`config.mk`:
```
export PLATFORM = asap7
export DESIGN_NAME = otl_dac_core
export DESIGN_NICKNAME = d
export VERILOG_FILES = /design/src/rtl/otl_dac_pkg.sv /design/src/rtl/otl_dac_reqgen.sv /design/src/rtl/otl_dac_core.sv
export SDC_FILE = /design/constraint.sdc
export NUM_CORES = 1
export LEC_CHECK = 0
export BUFFER_PORTS_ARGS = -buffer_cell BUFx2_ASAP7_75t_R
export CAP_MARGIN = 25
export CORE_MARGIN = 2
export CORE_UTILIZATION = 35
export CORNER = BC
export CTS_CLUSTER_DIAMETER = 15
export DETAILED_ROUTE_END_ITERATION = 12
export MAX_ROUTING_LAYER = M5
export PLACE_DENSITY = 0.64
export SYNTH_ARGS = -nofsm -noshare
export SYNTH_HDL_FRONTEND = slang
export SYNTH_SLANG_ARGS = --single-unit
export TNS_END_PERCENT = 50
```
`constraint.sdc`:
```
# times in ps, capacitances in fF
create_clock -name clk -period 430 [get_ports clk]
set_input_delay 21.5 -clock clk [delete_from_list [all_inputs] [get_ports clk]]
set_output_delay 21.5 -clock clk [all_outputs]
set_load 3 [all_outputs]
```
`src/rtl/otl_dac_pkg.sv`:
```
// Shared state encoding and address step for the DAC DMA-to-FIFO streaming engine.
package otl_dac_pkg;

  typedef enum logic [1:0] {
    ST_IDLE  = 2'd0,
    ST_RUN   = 2'd1,
    ST_DRAIN = 2'd2,
    ST_DONE  = 2'd3
  } dac_state_e;

  localparam int unsigned DAC_DATAW = 32;
  localparam int unsigned ADDR_INC  = DAC_DATAW / 8;

endpackage

```
`src/rtl/otl_dac_reqgen.sv`:
```
// Read-request generator: window address/remaining counters, registered request
// valid with hold-until-ready, and circular wrap back to the window base.
module otl_dac_reqgen
  import otl_dac_pkg::*;
#(
  parameter int unsigned ADDRW = 32,
  parameter int unsigned LENW  = 16,
  parameter int unsigned STEP  = ADDR_INC
) (
  input  logic             clk,
  input  logic             reset,
  input  logic             i_start,
  input  logic [ADDRW-1:0] i_cfg_base,
  input  logic [LENW-1:0]  i_cfg_len,
  input  logic             i_cfg_circular,
  input  logic             i_issue_ok,
  input  logic             i_rdready,
  output logic [ADDRW-1:0] o_rdaddr,
  output logic             o_rdvalid,
  output logic             o_accept,
  output logic             o_exhausted
);

  logic [ADDRW-1:0] r_base;
  logic [ADDRW-1:0] r_addr;
  logic [ADDRW-1:0] w_addr_next;
  logic [LENW-1:0]  r_len;
  logic [LENW-1:0]  r_rem;
  logic [LENW-1:0]  w_rem_next;
  logic             r_circ;
  logic             r_valid;
  logic             w_wrap;

  assign o_accept = r_valid && i_rdready;
  assign w_wrap   = o_accept && r_circ && (r_rem == LENW'(1));

  always_comb begin
    w_addr_next = r_addr;
    w_rem_next  = r_rem;
    if (i_start) begin
      w_addr_next = i_cfg_base;
      w_rem_next  = i_cfg_len;
    end else if (w_wrap) begin
      w_addr_next = r_base;
      w_rem_next  = r_len;
    end else if (o_accept) begin
      w_addr_next = r_addr + ADDRW'(STEP);
      w_rem_next  = r_rem - LENW'(1);
    end
  end

  assign o_exhausted = (w_rem_next == '0);

  always_ff @(posedge clk) begin
    if (reset) begin
      r_base  <= '0;
      r_len   <= '0;
      r_circ  <= 1'b0;
      r_addr  <= '0;
      r_rem   <= '0;
      r_valid <= 1'b0;
    end else begin
      r_addr <= w_addr_next;
      r_rem  <= w_rem_next;
      if (i_start) begin
        r_base <= i_cfg_base;
        r_len  <= i_cfg_len;
        r_circ <= i_cfg_circular;
      end
      // A pending request is never withdrawn; otherwise re-evaluate on the next word.
      if (r_valid && !i_rdready) r_valid <= 1'b1;
      else                       r_valid <= i_issue_ok && !o_exhausted;
    end
  end

  assign o_rdaddr  = r_addr;
  assign o_rdvalid = r_valid;

endmodule

```
`src/rtl/otl_dac_core.sv`:
```
// DMA-read to FIFO-write streaming engine for the DAC path: bounded outstanding
// reads over a linear or circular window, responses registered into the sample FIFO.
module otl_dac_core
  import otl_dac_pkg::*;
#(
  parameter int unsigned ADDRW   = 32,
  parameter int unsigned DATAW   = DAC_DATAW,
  parameter int unsigned LENW    = 16,
  parameter int unsigned MAX_OUT = 4
) (
  input  logic             clk,
  input  logic             reset,
  input  logic             enable,
  input  logic [ADDRW-1:0] cfg_base,
  input  logic [LENW-1:0]  cfg_len,
  input  logic             cfg_circular,
  output logic [ADDRW-1:0] dma_rdaddr,
  output logic             dma_rdvalid,
  input  logic             dma_rdready,
  input  logic [DATAW-1:0] dma_rddata,
  input  logic             dma_rddvalid,
  output logic [DATAW-1:0] fifo_wrdata,
  output logic             fifo_wren,
  input  logic             fifo_full,
  input  logic             fifo_afull,
  output logic             busy,
  output logic             done,
  output logic             overflow
);

  localparam int unsigned OUTW = $clog2(MAX_OUT + 1);

  dac_state_e       r_state;
  logic [OUTW-1:0]  r_out;
  logic [OUTW-1:0]  w_out_next;
  logic             r_abort;
  logic             r_wren;
  logic [DATAW-1:0] r_wrdata;
  logic             r_busy;
  logic             r_done;
  logic             r_ovf;
  logic             w_start;
  logic             w_resp;
  logic             w_issue_ok;
  logic             w_accept;
  logic             w_exhausted;
  logic             w_rdvalid;
  logic [ADDRW-1:0] w_rdaddr;

  assign w_start = (r_state == ST_IDLE) && enable && (cfg_len != '0);
  assign w_resp  = dma_rddvalid && (r_out != '0);

  always_comb begin
    w_out_next = r_out;
    if (w_accept && !w_resp)      w_out_next = r_out + OUTW'(1);
    else if (!w_accept && w_resp) w_out_next = r_out - OUTW'(1);
  end

  // Budget uses the post-edge count so a freshly raised request never exceeds MAX_OUT.
  assign w_issue_ok = (w_start || (r_state == ST_RUN)) && enable && !fifo_afull &&
                      (w_out_next < OUTW'(MAX_OUT));

  otl_dac_reqgen #(
    .ADDRW (ADDRW),
    .LENW  (LENW),
    .STEP  (DATAW / 8)
  ) u_reqgen (
    .clk            (clk),
    .reset          (reset),
    .i_start        (w_start),
    .i_cfg_base     (cfg_base),
    .i_cfg_len      (cfg_len),
    .i_cfg_circular (cfg_circular),
    .i_issue_ok     (w_issue_ok),
    .i_rdready      (dma_rdready),
    .o_rdaddr       (w_rdaddr),
    .o_rdvalid      (w_rdvalid),
    .o_accept       (w_accept),
    .o_exhausted    (w_exhausted)
  );

  always_ff @(posedge clk) begin
    if (reset) begin
      r_state  <= ST_IDLE;
      r_out    <= '0;
      r_abort  <= 1'b0;
      r_wren   <= 1'b0;
      r_wrdata <= '0;
      r_busy   <= 1'b0;
      r_done   <= 1'b0;
      r_ovf    <= 1'b0;
    end else begin
      r_out  <= w_out_next;
      r_wren <= w_resp;
      r_done <= 1'b0;
      if (w_resp) r_wrdata <= dma_rddata;
      if (w_resp && fifo_full) r_ovf <= 1'b1;
      case (r_state)
        ST_IDLE: begin
          if (enable) begin
            r_busy <= 1'b1;
            if (cfg_len == '0) begin
              r_state <= ST_DONE;
              r_done  <= 1'b1;
            end else begin
              r_state <= ST_RUN;
              r_abort <= 1'b0;
              r_ovf   <= 1'b0;
            end
          end
        end
        ST_RUN: begin
          if (w_exhausted) begin
            r_state <= ST_DRAIN;
            r_abort <= 1'b0;
          end else if (!enable && !(w_rdvalid && !dma_rdready)) begin
            r_state <= ST_DRAIN;
            r_abort <= 1'b1;
          end
        end
        ST_DRAIN: begin
          if (r_out == '0) begin
            if (r_abort) begin
              r_state <= ST_IDLE;
              r_busy  <= 1'b0;
            end else begin
              r_state <= ST_DONE;
              r_done  <= 1'b1;
            end
          end
        end
        ST_DONE: begin
          r_state <= ST_IDLE;
          r_busy  <= 1'b0;
        end
      endcase
    end
  end

  assign dma_rdaddr  = w_rdaddr;
  assign dma_rdvalid = w_rdvalid;
  assign fifo_wren   = r_wren;
  assign fifo_wrdata = r_wrdata;
  assign busy        = r_busy;
  assign done        = r_done;
  assign overflow    = r_ovf;

endmodule

```
==> results of run 1 <==
-- sequential cells by signal, summed over array words and instances, names as in the netlist, 2 cells and up --
name and count:
r_state 2, u_reqgen.o_rdaddr 32, u_reqgen.r_len 16, fifo_wrdata 32
u_reqgen.r_rem 16, u_reqgen.r_base 32, r_out 3
-- cells by family (layout without fill, tap and decap cells) --
kind of cell / count (synthesis) / in the layout / synth area share, %
DFF: 140 / 140 / 37.5
and+or+nand+nor: 222 / 222 / 19.4
xor gates and xnor gates: 29 / 29 / 4.32
AOI/OAI and AO/OA: 285 / 285 / 30.8
buffers and inverters: 153 / 502 / 7.96
-- timing repair --
item / CTS / global route
setup buffers: 0 / 0
hold endpoints to repair: 122 / 4
hold buffers: 204 / 4
-- where the power goes --
group          internal (mW)  leakage, nW  switching, mW
Sequential             0.726         22.7          0.106
Combinational          0.501         60.2          0.510
Clock                  0.306         4.79          0.210
-- final timing paths --
check | from | end | slack, ps | cells past startpoint
hold reg to reg | u_reqgen.r_base[30] | u_reqgen.r_base[30] | 36 | 1
hold / removal | cfg_base[16] | u_reqgen.r_base[16] | 2 | 5
setup reg to reg | r_state[1] | u_reqgen.o_rdvalid | 82 | 9
setup / recovery | r_state[1] | u_reqgen.o_rdvalid | 82 | 9
-- cell type report --
class                           instances  share of cell area [%]
Sequential cell                       140                    28.9
Timing Repair Buffer                  374                    19.6
Clock inverter                          8                   0.455
Tap cell                              128                    2.65
Multi-Input combinational cell        536                    42.1
Clock buffer                           24                    3.27
Inverter                               96                    2.99
-- layer usage --
layer	track usage, %	vias to the layer above
M7	-	-
M6	-	0
M5	2.48	0
M4	2.10	115
M3	14.3	504
M2	17.5	4929
M1	-	3582
-- worst register-to-register path, delay by kind of cell (launching register included) --
family,cells,stage delay [ps]
buffers and inverters,3,108
AND/OR/NAND/NOR,3,97
AO/OA/AOI/OAI,3,80
flip-flops,1,59
-- cell usage in the layout (no fill, tap or decap), types with 19 or more instances in the layout --
cell type and count:
AND3x1 21, OA21x2 40, AOI211x1 25, INVx1 95, NOR2x1 44, NAND2x1 47, AO21x1 71, OA211x2 72
OR3x1 19, DFFHQNx1 140, BUFx2 367, AND2x2 24, AOI21x1 28
==> results.md, run 1 <==
- Run status: finished clean
- Pwr per Cell Area: 16,700 nW/um2
- # H-tree levels: 4
- Via count: 9,130
- Highest-delay cell along the critical path: DFFHQNx1
- Residual DRC: 0
- Fin crit share: 81.0%
- Ys flop type: DFFHQNx1
- Crit. End Element: flop
- Sequential cell area: 40.8 um2
- Share of cells above drive strength 1: 50.8%
- Setup violators final: 0
- Area of the multi-input gates: 59.3 um2
- Leakage: 87.7 nW
- Num CTS Buffers: 17
- CORE AREA: 303 um2
- Synth top area share: 37.5%
- Port bufs: 156
- CP cell instances: AND3x1 -> OAI21x1 -> BUFx6f -> BUFx3 -> OA22x2 -> OR4x1 -> OR4x1 -> AO32x1 -> BUFx2
- M2 WL: 1.19 mm
- Site Rows: 64
- RSZ-0062 raised after global routing: false
- Routed wl M4: 239 um
- Final Cell Area: 141 um2
- Top Layer Used: M5
- Initial Util: 35.9%
- Fill count: 1,552
- CP required: 486 ps
- Max VDD drop: 3.93 mV
- Top cells by count, synth: DFFHQNx1 (140), INVx1 (96), OA211x2 (72), AO21x1 (71), BUFx2 (48)
- CTS root buf: BUFx4
- Die Y: 21.6 um
- Overall Power: 2.36 mW
- First-pass GRT wire length: 4.46 mm
- Yosys top cell by area: DFFHQNx1
- Die area: 468 um2
- WL M3: 1.34 mm
- Async SR Flop Fraction: 0%
- Vias in the first global route: 8,522
- Critical Path Start Type: flop
- First-iteration detailed-routing DRC count: 195
- Core Util, Final: 46.5%
- Worst hold slack: 2.30 ps
- DP Area: 120 um2
- Post-Syn Area: 109 um2
- CTS Buffer Depth: 2
- Vias/cell: 6.99
- Syn_area_per_cell: 0.131 um2
- CP Class: flop to flop
- Cell mode on critical path: OR4x1
- Nets: 1,253
- CTS tree: built
- Slew headroom: 58.7%
- Fin worst setup slack: 81.6 ps
- Pin count of the biggest net entering global routing: 83
- Inst Count DP: 1,065
- Total negative slack: 0 ps
- Hold Fails Final Rpt: 0
- Pre-CTS setup slack: 98.1 ps
- Maxcap violations: 0
- Min-delay worst type: input pin to flop
- Drt wl/cell: 2.23 um
- Cts repair resizes: 0
- Post-synthesis sequential area ratio: 37.5%
- Reg clk slew, reported paths: 11 ps
- DP HPWL: 1.99 mm
- Routability cong.: 0.611
- Most common cell in the netlist: DFFHQNx1
- GRT Resource Usage Total: 9.69%
- Area grow syn2layout: 29.6%
- Buf+Inv Stages, Crit Path: 3
- Final ANT Viol Nets: 0
- CTS sink cnt: 140
- Router iterations before antenna repair: 4
- Ports: 157
- Die width: 21.6 um
- Cell family with most CP delay: simple AND/OR/NAND/NOR gates
- Fmax: 2870 MHz
- Detailed Route WL: 2.91 mm
- Slowest stage delay, CP: 59 ps
- YS warnings: 1
- Mapped Cells: 829
- Slew @ Worst Pin: 132 ps
- Clk_skew: 5.30 ps
- Synth cell types: 41
- Final Max Tran Viols: 0
- CP arrival: 405 ps
- Crit path max fanout: 48
- Synth area leaders: DFFHQNx1 (38%), OA211x2 (7.7%), AO21x1 (5.7%)
- Ant diodes: 0
- Syn_nets: 917
- Grt ovf: 0
- Latest clock arrival within the worst-skew pair: 64 ps
- Non-Filler Instances: 1,306
- Seq cells post-synth: 140
- Tmin final: 348 ps
Power figures use the tool's default switching activity.
==> inputs of run 2 (changes only) <==
--- a/config.mk
+++ b/config.mk
@@ -13,7 +13,7 @@
 export CTS_CLUSTER_DIAMETER = 15
 export DETAILED_ROUTE_END_ITERATION = 12
 export MAX_ROUTING_LAYER = M5
-export PLACE_DENSITY = 0.64
+export PLACE_DENSITY = 0.66
 export SYNTH_ARGS = -nofsm -noshare
 export SYNTH_HDL_FRONTEND = slang
 export SYNTH_SLANG_ARGS = --single-unit
==> constraint.sdc (replaced) <==
# times in ps, capacitances in fF
create_clock -name clk -period 291 [get_ports clk]
set_input_delay 14.55 -clock clk [delete_from_list [all_inputs] [get_ports clk]]
set_output_delay 14.55 -clock clk [all_outputs]
set_load 3 [all_outputs]
==> results.md, run 2 (synthesized netlist as in run 1, its figures left out) <==
- Run status: complete, but fails checks (was finished clean)
- Failing checks: hold timing
- Ports: 157 (unchanged)
- Hold Fails Final Rpt: 1 (was 0)
- Most frequent cells in the layout: BUFx2 (401), DFFHQNx1 (140), INVx1 (95) (was BUFx2 (367), DFFHQNx1 (140), INVx1 (95))
- Slew headroom: 57.5% (was 58.7%)
- First-pass GRT wire length: 4.51 mm (was 4.46 mm)
- Most common cell after layout, fill and taps aside: BUFx2 (unchanged)
- CORE AREA: 303 um2 (unchanged)
- CP Class: flop to flop (unchanged)
- Pwr per Cell Area: 24,800 nW/um2 (was 16,700 nW/um2)
- # H-tree levels: 4 (unchanged)
- Routed wl M4: 225 um (was 239 um)
- Setup violators final: 0 (unchanged)
- Residual DRC: 0 (unchanged)
- Post-CTS setup buffers: 0 (unchanged)
- Die Y: 21.6 um (unchanged)
- Via count: 9,253 (was 9,130)
- Crit path max fanout: 6 (was 48)
- Total negative slack: 0 ps (unchanged)
- CTS Buffer Depth: 2 (unchanged)
- Clk_skew: 4.69 ps (was 5.30 ps)
- DP HPWL: 2.09 mm (was 1.99 mm)
- Die width: 21.6 um (unchanged)
- Grt ovf: 0 (unchanged)
- GRT Resource Usage Total: 9.77% (was 9.69%)
- Min-delay worst type: input pin to flop (unchanged)
- WL M3: 1.41 mm (was 1.34 mm)
- Reg clk slew, reported paths: 12 ps (was 11 ps)
- CTS tree: built (unchanged)
- CP arrival: 338 ps (was 405 ps)
- Vias/cell: 6.74 (was 6.99)
- Fill count: 1,535 (was 1,552)
- Num CTS Buffers: 17 (unchanged)
- Final ANT Viol Nets: 0 (unchanged)
- CTS root buf: BUFx4 (unchanged)
- Die area: 468 um2 (unchanged)
- Site Rows: 64 (unchanged)
- Share of cells above drive strength 1: 53.5% (was 50.8%)
- R2R depth: 8 (was 9)
- Initial Util: 35.9% (unchanged)
- Slew @ Worst Pin: 136 ps (was 132 ps)
- Max VDD drop: 6.65 mV (was 3.93 mV)
- WHS Path Cells: 3 (was 5)
- Tmin final: 290 ps (was 348 ps)
- Fmax: 3450 MHz (was 2870 MHz)
- Port bufs: 156 (unchanged)
- Detailed Route WL: 2.94 mm (was 2.91 mm)
- Fin crit share: 99.5% (was 81.0%)
- Worst hold slack: -0.426 ps (was 2.30 ps)
- RSZ-0062 raised after global routing: true (was false)
- CTS sink cnt: 140 (unchanged)
- Latest clock arrival within the worst-skew pair: 64 ps (about the same)
- Crit. End Element: flop (unchanged)
- Critical Path Start Type: flop (unchanged)
- Vias in the first global route: 8,817 (was 8,522)
- Non-Filler Instances: 1,372 (was 1,306)
- Final Max Tran Viols: 0 (unchanged)
- Leakage: 93.7 nW (was 87.7 nW)
- CP required: 340 ps (was 486 ps)
- Nets: 1,319 (was 1,253)
- Pin count of the biggest net entering global routing: 54 (was 83)
- Routability cong.: 0.617 (was 0.611)
- Area grow syn2layout: 35.1% (was 29.6%)
- Maxcap violations: 0 (unchanged)
- Router iterations before antenna repair: 4 (unchanged)
- Drt wl/cell: 2.14 um (was 2.23 um)
- M2 WL: 1.15 mm (was 1.19 mm)
- First-iteration detailed-routing DRC count: 206 (was 195)
- Inst Count DP: 1,097 (was 1,065)
- Sequential cell area: 40.8 um2 (unchanged)
- Area of the multi-input gates: 59.3 um2 (about the same)
- Ant diodes: 0 (unchanged)
==> run 2: worst paths after layout <==
| path | end | start | slack (ps) |
|---|---|---|---|
| worst max-delay path | u_reqgen.o_rdaddr[28] | u_reqgen.o_rdaddr[6] | 1 |
| worst min-delay path | u_reqgen.r_len[1] | reset | -0.4 |
| worst max register to register | u_reqgen.o_rdaddr[28] | u_reqgen.o_rdaddr[6] | 1 |
| worst min register to register | u_reqgen.r_base[27] | u_reqgen.r_base[27] | 36 |
==> run 2: through the flow <==
stage	power, mW	utilization [%]	setup WS [ps]	instance area, um2
floorplan	2.39	-	-24.2	109
global placement	2.67	40.7	4.48	123
detailed placement	2.68	40.7	2.37	123
CTS	3.65	48.1	1.46	146
global route	3.76	48.5	-5.92	147
finish	3.65	48.5	1.41	147
==> run 2: worst max-delay path, stage by stage (launching register included) <==
cell and delay, ps:
DFFHQNx1 38, OR5x1 37, OR5x1 36, OR5x2 44
OR4x2 40, OR3x4 38, XNOR2x1 16, AO21x1 17
AOI21x1 8
==> run 2: metal layers <==
layer	part of all wire (%)	track usage (%)	vias to the layer above
M1	-	-	3712
M2	39	16.6	4950
M3	48	15.1	481
M4	7.7	2.03	110
M5	5.2	2.73	0
M6	0	-	0
M7	0	-	-
==> run 2: timing repair <==
| item | CTS | global route |
|---|---|---|
| hold buffers | 227 | 16 |
| setup endpoints to repair | 0 | 5 |
| hold endpoints to repair | 128 | 13 |
| gates resized for setup | 0 | 1 |
==> run 2: where the power goes <==
group	internal [mW]	switching, mW
sequential	1.07	0.144
clock	0.535	0.307
combinational	0.803	0.786
total	2.41	1.24
==> run 2: final cells by class <==
type,instances,share of cell area (%)
Clock buffer,26,3.70
Clock inverter,6,0.317
Inverter,96,2.87
Multi-Input combinational cell,536,40.4
Sequential cell,140,27.8
Tap cell,128,2.54
Timing Repair Buffer,440,22.4
==> inputs of run 3 (changes only) <==
==> constraint.sdc (replaced) <==
# times in ps, capacitances in fF
create_clock -name clk -period 253 [get_ports clk]
set_input_delay 12.65 -clock clk [delete_from_list [all_inputs] [get_ports clk]]
set_output_delay 12.65 -clock clk [all_outputs]
set_load 3 [all_outputs]
==> results.md, run 3 (synthesized netlist as in run 1, its figures left out) <==
- Fill count: 1,481 (was 1,535)
- Maxcap violations: 0 (unchanged)
- M3 Track Usage GR: 15.8% (was 15.1%)
- Ant diodes: 0 (unchanged)
- Vias in the first global route: 9,212 (was 8,817)
- Worst flop-to-flop path startpoint: u_reqgen.o_rdaddr[6] (unchanged)
- M2 Use GR: 17.3% (was 16.6%)
- Via count: 9,749 (was 9,253)
- Area grow syn2layout: 43.5% (was 35.1%)
- Hold Fails Final Rpt: 0 (was 1)
- # H-tree levels: 4 (unchanged)
- Inst Count DP: 1,175 (was 1,097)
- Leakage: 104 nW (was 93.7 nW)
- Most frequent cells in the layout: BUFx2 (403), DFFHQNx1 (140), BUFx3 (113) (was BUFx2 (401), DFFHQNx1 (140), INVx1 (95))
- CTS tree: built (unchanged)
- Sequential cell area: 40.8 um2 (unchanged)
- Non-Filler Instances: 1,461 (was 1,372)
- Crit path max fanout: 7 (was 6)
- Num CTS Buffers: 17 (unchanged)
- Most common cell after layout, fill and taps aside: BUFx2 (unchanged)
- Clk_skew: 5.17 ps (was 4.69 ps)
- Worst Setup SP: u_reqgen.o_rdaddr[6] (unchanged)
- Ports: 157 (unchanged)
- Hold path endpoint: r_out[2] (was u_reqgen.r_len[1])
- First-iteration detailed-routing DRC count: 161 (was 206)
- Final Max Tran Viols: 0 (unchanged)
- Vias/cell: 6.67 (was 6.74)
- Failing checks: setup timing (was hold timing)
- Min-delay worst type: input pin to flop (unchanged)
- Routability cong.: 0.627 (was 0.617)
- Max VDD drop: 8.50 mV (was 6.65 mV)
- HP Start: dma_rddvalid (was reset)
- First-pass GRT wire length: 4.65 mm (was 4.51 mm)
- Pwr per Cell Area: 28,500 nW/um2 (was 24,800 nW/um2)
- CORE AREA: 303 um2 (unchanged)
- Critical Path Start Type: flop (unchanged)
- Grt ovf: 0 (unchanged)
- Reg clk slew, reported paths: 13 ps (was 12 ps)
- Tmin final: 295 ps (was 290 ps)
- GRT Resource Usage Total: 10.1% (was 9.77%)
- GRT busiest layer: M2 (unchanged)
- Router iterations before antenna repair: 6 (was 4)
- Final ANT Viol Nets: 0 (unchanged)
- CTS Buffer Depth: 2 (unchanged)
- Drt wl/cell: 2.08 um (was 2.14 um)
- DP HPWL: 2.12 mm (was 2.09 mm)
- Latest clock arrival within the worst-skew pair: 64 ps (about the same)
- RSZ-0062 raised after global routing: true (unchanged)
- CTS sink cnt: 140 (unchanged)
- Detailed Route WL: 3.04 mm (was 2.94 mm)
- Total negative slack: -425 ps (was 0 ps)
- Die width: 21.6 um (unchanged)
- Reg-to-reg slack, setup: -42 ps (was 1 ps)
- Pin count of the biggest net entering global routing: 54 (unchanged)
- Slew @ Worst Pin: 140 ps (was 136 ps)
- Run status: complete, but fails checks (unchanged)
- Worst hold slack: 2.30 ps (was -0.426 ps)
- Site Rows: 64 (unchanged)
- Fin crit share: 116% (was 99.5%)
- Die area: 468 um2 (unchanged)
- M4 GRT Util: 2.11% (was 2.03%)
- CTS root buf: BUFx4 (unchanged)
- DP Area: 131 um2 (was 123 um2)
- Reg-to-reg endpoint: u_reqgen.o_rdaddr[28] (unchanged)
- CP Class: flop to flop (unchanged)
- Residual DRC: 0 (unchanged)
- Crit. End Element: flop (unchanged)
- Nets: 1,408 (was 1,319)
- Fin worst setup slack: -41.6 ps (was 1.41 ps)
- CP arrival: 342 ps (was 338 ps)
- Initial Util: 35.9% (unchanged)
- R2R depth: 8 (unchanged)
- Area of the multi-input gates: 59.5 um2 (was 59.3 um2)
- Share of cells above drive strength 1: 56.9% (was 53.5%)
- WHS Path Cells: 6 (was 3)
- Final Cell Area: 156 um2 (was 147 um2)
- CP required: 301 ps (was 340 ps)
- Setup violators final: 16 (was 0)
- Slew headroom: 56.3% (was 57.5%)
- Die Y: 21.6 um (unchanged)
- Port bufs: 156 (unchanged)
- Fmax: 3390 MHz (was 3450 MHz)
run 3: cell count changes in the layout (fill, tap and decap cells not counted), moves of 2 or more:
cell and delta:
BUFx2 +2, INVx3 -3, INVx6 +3, BUFx24 +2, INVx5 +3, BUFx6f +7
OR2x6 +2, BUFx3 +77, BUFx12 -3
run 3: worst max path at each step:
stage | slack, ps | to
floorplan | -62 | u_reqgen.o_rdaddr[29]
global placement | -32 | u_reqgen.o_rdaddr[29]
detailed placement | -36 | u_reqgen.o_rdaddr[29]
CTS | -36 | u_reqgen.o_rdaddr[26]
global route | -47 | u_reqgen.o_rdaddr[26]
finish | -42 | u_reqgen.o_rdaddr[28]
run 3: metrics by stage:
step	setup slack (ps)	power, mW	utilization (%)
6_report	-41.6	4.45	51.5
2_1_floorplan	-62.0	2.75	-
3_5_place_dp	-35.7	3.25	43.1
4_1_cts	-35.6	4.45	51.2
5_1_grt	-46.6	4.58	51.5
3_3_place_gp	-31.9	3.24	43.1
run 3: area by class of cell:
cell class / count / share of cell area, %
Multi-Input combinational cell: 536 / 38.1
Clock buffer: 22 / 3.43
Sequential cell: 140 / 26.2
Inverter: 96 / 2.71
Clock inverter: 10 / 0.785
Timing Repair Buffer: 529 / 26.4
Tap cell: 128 / 2.39
run 3: repair_timing:
action,CTS,global route
endpoints found under the hold margin,136,4
resized for setup,1,6
setup buffers,4,3
endpoints found under the setup margin,18,23
hold buffers,243,4
pin swaps,10,12
run 3: routing by layer:
metal  up-vias  routed length (um)
M6           0                   0
M7           -                   0
M2        5210                1180
M3         535                1470
M1        3891                   -
M5           0                 139
M4         113                 258
run 3: report_power, final:
| part | switching (mW) | leakage [nW] | internal, mW | total, mW |
|---|---|---|---|---|
| clock network | 0.399 | 6.07 | 0.639 | 1.04 |
| registers | 0.142 | 22.7 | 1.23 | 1.37 |
| logic | 0.969 | 75.3 | 1.07 | 2.04 |
run 3: critical path, cell delays in order (launching register included):
cell and delay [ps]:
DFFHQNx1 39, OR5x1 38, OR5x1 37, OR5x2 41
OR4x2 41, OR3x4 38, XNOR2x1 16, AO21x1 18
AOI21x1 9
